[src/rtl/logic_unit_pkg.sv]
// Shared opcode constants and result-flag helper for the logic unit family.
package logic_unit_pkg;

  localparam logic [2:0] OP_AND   = 3'd0;
  localparam logic [2:0] OP_OR    = 3'd1;
  localparam logic [2:0] OP_XOR   = 3'd2;
  localparam logic [2:0] OP_NAND  = 3'd3;
  localparam logic [2:0] OP_NOR   = 3'd4;
  localparam logic [2:0] OP_XNOR  = 3'd5;
  localparam logic [2:0] OP_ANDN  = 3'd6;
  localparam logic [2:0] OP_PASSB = 3'd7;

  // Widest result the flag helper handles; callers zero-extend into it.
  localparam int FLAG_W = 64;

  typedef struct packed {
    logic zero;
    logic ones;
    logic parity;
  } flags_t;

  // y holds a w-bit value zero-extended to FLAG_W bits.
  function automatic flags_t calc_flags(input logic [FLAG_W-1:0] y, input int w);
    logic [FLAG_W-1:0] mask;
    flags_t f;
    mask     = {FLAG_W{1'b1}} >> (FLAG_W - w);
    f.zero   = (y == '0);
    f.ones   = ((~y & mask) == '0);
    f.parity = ^y;
    return f;
  endfunction

endpackage

[src/rtl/logic_unit_pipe_if.sv]
// Producer/consumer bus of the pipelined logic unit, with the unit as slave.
interface logic_unit_pipe_if #(
  parameter int WIDTH = 8,
  parameter int CNT_W = 16
) ();

  logic             in_valid;
  logic             in_ready;
  logic [WIDTH-1:0] in_a;
  logic [WIDTH-1:0] in_b;
  logic [2:0]       in_op;
  logic             in_acc;
  logic             acc_clear;
  logic             out_valid;
  logic             out_ready;
  logic [WIDTH-1:0] out_y;
  logic             out_zero;
  logic             out_ones;
  logic             out_parity;
  logic [WIDTH-1:0] acc_q;
  logic [CNT_W-1:0] tx_count;

  modport master (
    output in_valid, in_a, in_b, in_op, in_acc, acc_clear, out_ready,
    input  in_ready, out_valid, out_y, out_zero, out_ones, out_parity, acc_q, tx_count
  );

  modport slave (
    input  in_valid, in_a, in_b, in_op, in_acc, acc_clear, out_ready,
    output in_ready, out_valid, out_y, out_zero, out_ones, out_parity, acc_q, tx_count
  );

endinterface

[src/rtl/logic_unit_core.sv]
// Combinational WIDTH-bit bitwise logic core; reused unchanged by the ALU.
module logic_unit_core
  import logic_unit_pkg::*;
#(
  parameter int WIDTH = 8
) (
  input  logic [WIDTH-1:0] a,
  input  logic [WIDTH-1:0] b,
  input  logic [2:0]       op,
  output logic [WIDTH-1:0] y
);

  always_comb begin
    // NOTE: default assignment first so no path through the case can infer a latch.
    y = '0;
    unique case (op)
      OP_AND:   y = a & b;
      OP_OR:    y = a | b;
      OP_XOR:   y = a ^ b;
      OP_NAND:  y = ~(a & b);
      OP_NOR:   y = ~(a | b);
      OP_XNOR:  y = ~(a ^ b);
      OP_ANDN:  y = a & ~b;
      OP_PASSB: y = b;
      default:  y = '0;
    endcase
  end

endmodule

[src/rtl/logic_unit_pipe.sv]
// Registered logic unit: one-deep valid/ready output stage, accumulator
// operand, coherent reduction flags and a saturating accept counter.
module logic_unit_pipe
  import logic_unit_pkg::*;
#(
  parameter int WIDTH = 8,
  parameter int CNT_W = 16
) (
  input  logic            clk,
  input  logic            rst,
  logic_unit_pipe_if.slave bus
);

  logic             ready;
  logic             accept;
  logic [WIDTH-1:0] op_a;
  logic [WIDTH-1:0] result;
  flags_t           flags;

  logic             valid_q;
  logic [WIDTH-1:0] y_q;
  flags_t           flags_q;
  logic [WIDTH-1:0] acc_q;
  logic [CNT_W-1:0] cnt_q;

  // The register frees up in the same cycle the consumer drains it.
  assign ready  = !valid_q || bus.out_ready;
  assign accept = bus.in_valid && ready;

  // Clear wins over the held accumulator only when selecting the operand.
  assign op_a = bus.in_acc ? (bus.acc_clear ? '0 : acc_q) : bus.in_a;

  logic_unit_core #(.WIDTH(WIDTH)) u_core (
    .a  (op_a),
    .b  (bus.in_b),
    .op (bus.in_op),
    .y  (result)
  );

  assign flags = calc_flags(FLAG_W'(result), WIDTH);

  // NOTE: non-blocking assignments so every register samples pre-edge values.
  always_ff @(posedge clk or posedge rst) begin
    if (rst) begin
      valid_q <= 1'b0;
      y_q     <= '0;
      flags_q <= '{zero: 1'b1, ones: 1'b0, parity: 1'b0};
    end else if (accept) begin
      valid_q <= 1'b1;
      y_q     <= result;
      flags_q <= flags;
    end else if (bus.out_ready) begin
      valid_q <= 1'b0;
    end
  end

  always_ff @(posedge clk or posedge rst) begin
    if (rst) begin
      acc_q <= '0;
    end else if (accept && bus.in_acc) begin
      acc_q <= result;
    end else if (bus.acc_clear) begin
      acc_q <= '0;
    end
  end

  always_ff @(posedge clk or posedge rst) begin
    if (rst) begin
      cnt_q <= '0;
    end else if (accept && (cnt_q != {CNT_W{1'b1}})) begin
      cnt_q <= cnt_q + CNT_W'(1);
    end
  end

  assign bus.in_ready   = ready;
  assign bus.out_valid  = valid_q;
  assign bus.out_y      = y_q;
  assign bus.out_zero   = flags_q.zero;
  assign bus.out_ones   = flags_q.ones;
  assign bus.out_parity = flags_q.parity;
  assign bus.acc_q      = acc_q;
  assign bus.tx_count   = cnt_q;

endmodule

[src/flat_wrapper.sv]
// flat-port wrapper written by rule: the top's interface ports become plain ports
module logic_unit_pipe_flat import logic_unit_pkg::*;
#(
  parameter int WIDTH = 8,
  parameter int CNT_W = 16
)
  (clk, rst, bus_in_valid, bus_in_a, bus_in_b, bus_in_op, bus_in_acc, bus_acc_clear, bus_out_ready, bus_in_ready, bus_out_valid, bus_out_y, bus_out_zero, bus_out_ones, bus_out_parity, bus_acc_q, bus_tx_count);
  logic_unit_pipe_if #(.WIDTH(WIDTH), .CNT_W(CNT_W)) bus_i ();
  input  logic clk;
  input  logic rst;
  input wire logic [$bits(bus_i.in_valid)-1:0] bus_in_valid;
  input wire logic [$bits(bus_i.in_a)-1:0] bus_in_a;
  input wire logic [$bits(bus_i.in_b)-1:0] bus_in_b;
  input wire logic [$bits(bus_i.in_op)-1:0] bus_in_op;
  input wire logic [$bits(bus_i.in_acc)-1:0] bus_in_acc;
  input wire logic [$bits(bus_i.acc_clear)-1:0] bus_acc_clear;
  input wire logic [$bits(bus_i.out_ready)-1:0] bus_out_ready;
  output wire logic [$bits(bus_i.in_ready)-1:0] bus_in_ready;
  output wire logic [$bits(bus_i.out_valid)-1:0] bus_out_valid;
  output wire logic [$bits(bus_i.out_y)-1:0] bus_out_y;
  output wire logic [$bits(bus_i.out_zero)-1:0] bus_out_zero;
  output wire logic [$bits(bus_i.out_ones)-1:0] bus_out_ones;
  output wire logic [$bits(bus_i.out_parity)-1:0] bus_out_parity;
  output wire logic [$bits(bus_i.acc_q)-1:0] bus_acc_q;
  output wire logic [$bits(bus_i.tx_count)-1:0] bus_tx_count;
  assign bus_i.in_valid = bus_in_valid;
  assign bus_i.in_a = bus_in_a;
  assign bus_i.in_b = bus_in_b;
  assign bus_i.in_op = bus_in_op;
  assign bus_i.in_acc = bus_in_acc;
  assign bus_i.acc_clear = bus_acc_clear;
  assign bus_i.out_ready = bus_out_ready;
  assign bus_in_ready = bus_i.in_ready;
  assign bus_out_valid = bus_i.out_valid;
  assign bus_out_y = bus_i.out_y;
  assign bus_out_zero = bus_i.out_zero;
  assign bus_out_ones = bus_i.out_ones;
  assign bus_out_parity = bus_i.out_parity;
  assign bus_acc_q = bus_i.acc_q;
  assign bus_tx_count = bus_i.tx_count;
  logic_unit_pipe #(.WIDTH(WIDTH), .CNT_W(CNT_W)) u_core (.clk(clk), .rst(rst), .bus(bus_i));
endmodule
[config.mk]
export PLATFORM = ihp-sg13g2
export DESIGN_NAME = logic_unit_pipe_flat
export DESIGN_NICKNAME = d
export VERILOG_FILES = /design/src/rtl/logic_unit_pkg.sv /design/src/rtl/logic_unit_pipe_if.sv /design/src/rtl/logic_unit_core.sv /design/src/rtl/logic_unit_pipe.sv /design/src/flat_wrapper.sv
export SDC_FILE = /design/constraint.sdc
export NUM_CORES = 1
export LEC_CHECK = 0
export ABC_AREA = 1
export BUFFER_PORTS_ARGS = -buffer_cell sg13g2_buf_1
export CORE_ASPECT_RATIO = 0.7
export CORE_UTILIZATION = 45
export DETAILED_ROUTE_END_ITERATION = 8
export PLACE_DENSITY = 0.71
export SYNTH_ARGS = -nofsm -noshare
export SYNTH_HDL_FRONTEND = slang
export SYNTH_HIERARCHICAL = 1
export SYNTH_SLANG_ARGS = --single-unit
[constraint.sdc]
create_clock -name clk -period 1.5 [get_ports clk]
set_clock_uncertainty 0.05 [all_clocks]
set_input_delay 0 -clock clk [delete_from_list [all_inputs] [get_ports clk]]
set_output_delay 0 -clock clk [all_outputs]
set_load 0.05 [all_outputs]
* After elaboration in Yosys (flattened, before gate mapping)
Index checks and enable logic that the tools add are counted.
Widths: inputs -> output; s select.
** Word-level totals
- Register bits :: 36
- Input bits :: 25
- Output and inout port bits :: 37
- Word-level logic and storage cells :: 41
** Cells by class
- $add $sub $neg :: 1
- Eq/ne operators :: 8
- Muxes and demuxes :: 6
- Bitwise logic cells :: 9
- Reductions and logical operators :: 10
** Operators by type and width (number)
- $logic_not 64->1 :: 1
- $pmux 8 s8 :: 1
- $reduce_xor 64->1 :: 1
- $not 8->8 :: 5
- $mux 8 :: 3
- $add 16x1->16 const B :: 1
- $and 8x8->8 :: 2
- $ne 16x16->1 const B :: 1
- $eq 3x3->1 const B :: 4
- $logic_not 8->1 :: 1
- $or 8x8->8 :: 1
- $xor 8x8->8 :: 1
- $eq 3x2->1 const B :: 2
- $eq 3x1->1 const B :: 1
- $logic_and 1x1->1 :: 3
- $logic_not 3->1 :: 1
- $mux 1 :: 2
- $reduce_bool 2->1 :: 1
- $logic_not 1->1 :: 1
- $logic_or 1x1->1 :: 1

* Depth between registers and ports, before layout
- Word-level depth :: 7
- Mapped depth :: 15
- Depth with buffers taken out :: 14

* By module
Netlist, hierarchy kept.
** Modules (own cells, without submodules)
- logic_unit_pipe :: times used 1, cells each 231, area each 3423.8 um2
- logic_unit_core :: times used 1, cells each 103, area each 887.2 um2

* Worst setup path before layout
Ideal clock, no wire load.
- Kind :: register to register
- Start point :: register u_core.cnt_q[0], in the netlist u_core/bus.tx_count[0]
- End point :: register u_core.cnt_q[4], in the netlist u_core/bus.tx_count[4]
- Library setup time :: 0.118 ns
- Data arrival time :: 1.627 ns
- Setup slack :: -0.295 ns
- Cell stages (with the launch flop) :: 13
- Path buffers :: 2
- Clock period less this slack :: 1.795 ns
- Path through :: dfrbpq_1 > nand2_2 > nor3_2 > nand3_1 > nor3_2 > nand3_1 > nor3_2 > nand3_1 > buf_4 > nand2_2 > buf_8 > nand2_1 > nand2_1
** On the way
- Cells in the longest elaborated chain, start to end :: 2
** RTL lines
- start: declaration :: RTL line logic_unit_pipe.sv:24 : logic [CNT_W-1:0] cnt_q;
- start signal: assignment :: RTL line logic_unit_pipe.sv:71 : cnt_q <= cnt_q + CNT_W'(1);
- branches (longest 2 deep; another with $add 16x1->16)
Parallel ways; which one is timed is not known.
A chain may end at the register's enable or synchronous reset.

* Worst setup path after layout
- Start point :: register u_core.cnt_q[1], in the netlist u_core/bus.tx_count[1]
- End point :: register u_core.cnt_q[12], in the netlist u_core/bus.tx_count[12]
Same word-level chain as after synthesis.

==> qor.csv <==
metric,value,unit
Syn Nets,359,
average size of a mapped cell,12.9,sq um
1st-pass router iterations,4,
ys flop type,dfrbpq_1,
number of port buffers,61,
VDD IR max,7.46,mV
"CTS clk-pin slew, worst paths",0.04,ns
Yosys top cell by area,dfrbpq_1,
Pins Over Slew Limit,0,
vias in the first global route,2433,
"Top cell by count, worst path",nand3_1,
Period minus WS final,1.46,ns
"Distinct cells, synth",25,
Worst path top cell family by delay,simple AND/OR/NAND/NOR gates,
Power Density,517,nW/um^2
clock root buffer,buf_4,
"most common cell after layout, fill and taps aside",buf_1,
CP startpoint kind,flop,
H-tree levels,3,
chip height,117,um
Hold Fails Final Rpt,0,
Routed Antenna Nets,0,
Achievable Freq,685,MHz
share of cells above drive strength 1,13.2,%
most frequent cells in the layout,"buf_1 (99), nand2_1 (73), inv_1 (49)",
hpwl dp,7.18,mm
Layout area overhead,21.0,%
CP Buf/Inv Count,2,
die boundary width,152,um
routed wire length,8.94,mm
Clock Tree Buf Depth,2,
Placed Cells,410,
vias per inst,5.32,
largest net degree at the start of global routing,9,
core area,9260,sq um
final RePlAce weighted congestion,0.504,
"Cell Area, Synth",4310,sq um
"Req. time, crit path",1.55,ns
pins over their fanout limit,0,
"FF+latch count, synth",36,
register area share after synthesis,40.9,%
CP Max Fanout,6,
"Clk Latency, worst-skew pair",0.22,ns
Fillers,557,
Synth warnings,5,
max incr delay on CP,0.20,ns
Worst-Margin Slew,0.234,ns
P_leak,269,nW
TritonCTS clock tree,built,
reg-to-reg setup timing slack,0.04,ns
num tapcells,0,
DRC Markers,0,
Slew headroom,90.7,%
Clock Sinks,36,
top-area cell type share of the netlist area,40.9,%
I/O pin count,62,
Post-Place Setup Slack,0.0234,ns
run status,"complete, no violations",
WL per Instance,20.3,um
CP arrival,1.51,ns
Setup Viol. Count Final,0,
Slowest cell on crit path,dfrbpq_2,
"Net count, final",461,
kind of critical path,reg -> reg,
MaxCap Viol Count,0,
RSZ-0062 raised after global routing,yes,
"Power, Total",0.00269,W
"top cells by area, synth","dfrbpq_1 (41%), nand2_1 (12%), nand3_1 (7.6%)",
Setup TNS Final,0,ns
routed via count,2347,
Starting Density,46.6,%
final worst slack,0.0394,ns
Syn Inst Count,334,
antenna violations before repair,0,
crit path cell chain,"nand2_2, nor3_2, nand3_1, nor3_2, nand3_1, nor3_2, nand3_1, buf_4, buf_1, nand3_1, nand2_1",
fin cells,441,
Row Count,21,
die area,17800,sq um
GRT Residual Overflow,0,
clock buffer count from CTS,9,
number of antenna diodes,0,
Iter 0 DRT Violations,105,
period utilization,97.4,%
hold crit path type,in -> reg,
first-pass GRT wire length,14.6,mm
CP endpoint kind,flop,
gr usage total,6.96,%
[flip-flops by register name (all words and copies together), names as in the netlist]
register               flops
u_core/bus.tx_count       16
u_core/bus.acc_q           8
u_core/bus.out_y           8
u_core/bus.out_ones        1
u_core/bus.out_parity      1
u_core/bus.out_valid       1
u_core/bus.out_zero        1
[cells by family (layout without fill, tap and decap cells)]
kind of cell    count (synthesis)  in the layout  share of synthesized area, %
simple gates                  163            163                          31.9
buf+inv                        65            172                          9.72
compound gates                 58             58                          13.5
flops                          36             36                          40.9
xor+xnor                       12             12                          4.04
[cell type report]
class	instances	area, sq um	area share [%]
multi-input cells	233	2140	41.1
flip-flops and latches	36	1770	34.0
repair buffers	104	824	15.8
inverters	52	299	5.74
clock buffers	12	152	2.92
clock inverters	4	21.8	0.418
[path summary, 6_finish.rpt]
path | start | end | cells after the start
max | u_core/bus.tx_count[1]$_DFFE_PP0P_ | u_core/bus.tx_count[12]$_DFFE_PP0P_ | 11
min | bus_acc_clear | u_core/bus.acc_q[6]$_DFF_PP0_ | 4
max reg2reg | u_core/bus.tx_count[1]$_DFFE_PP0P_ | u_core/bus.tx_count[12]$_DFFE_PP0P_ | 11
min reg2reg | u_core/bus.out_y[0]$_DFFE_PP0P_ | u_core/bus.out_y[0]$_DFFE_PP0P_ | 2
max in group asynchronous | rst | u_core/bus.tx_count[5]$_DFFE_PP0P_ | 4
min in group asynchronous | rst | u_core/bus.tx_count[10]$_DFFE_PP0P_ | 3
[synthesized netlist by cell type (2+ instances only)]
cell	instances
nor2_1	15
buf_1	8
nand2_2	14
a21oi_1	20
buf_4	2
nand2_1	74
inv_1	50
o21ai_1	28
dfrbpq_1	36
nor3_1	3
nand3_1	36
nor2b_1	13
a21oi_2	10
xnor2_1	8
buf_2	2
nor3_2	3
xor2_1	4
[per-layer routing]
metal	wire, um	vias to the layer above	global-route usage (%)
Metal4	87	0	0
Metal1	-	1297	-
Metal2	4650	1024	16.8
Metal5	0	-	0
Metal3	4200	26	11.7
[through the flow]
step                cell area [sq um]  hold WS [ns]  util [%]
CTS                              5080        0.0204      54.9
floorplan                        4320         0.133         -
global placement                 4880         0.163      52.7
global route                     5210        0.0565      56.3
detailed placement               4880         0.179      52.7
finish                           5210        0.0262      56.3
[worst reg2reg max path: stages, from the launching register on]
cell and delay [ns]:
dfrbpq_2 0.20, nand2_2 0.07, nor3_2 0.09, nand3_1 0.13, nor3_2 0.12, nand3_1 0.14
nor3_2 0.10, nand3_1 0.13, buf_4 0.12, buf_1 0.08, nand3_1 0.05, nand2_1 0.06
[what timing repair did]
item / 4_1_cts / 5_1_grt
endpoints found under the hold margin: 2 / 0
hold buffers: 2 / 0
setup buffers: 0 / 13
endpoints found under the setup margin: 0 / 15
gates resized for setup: 0 / 10
[report_power, final]
group          total [W]  internal, W  switching [W]
Combinational   0.000696     0.000211       0.000485
Sequential       0.00151      0.00145      0.0000576
Clock           0.000485     0.000250       0.000234
(Power assumes the default switching activity.)
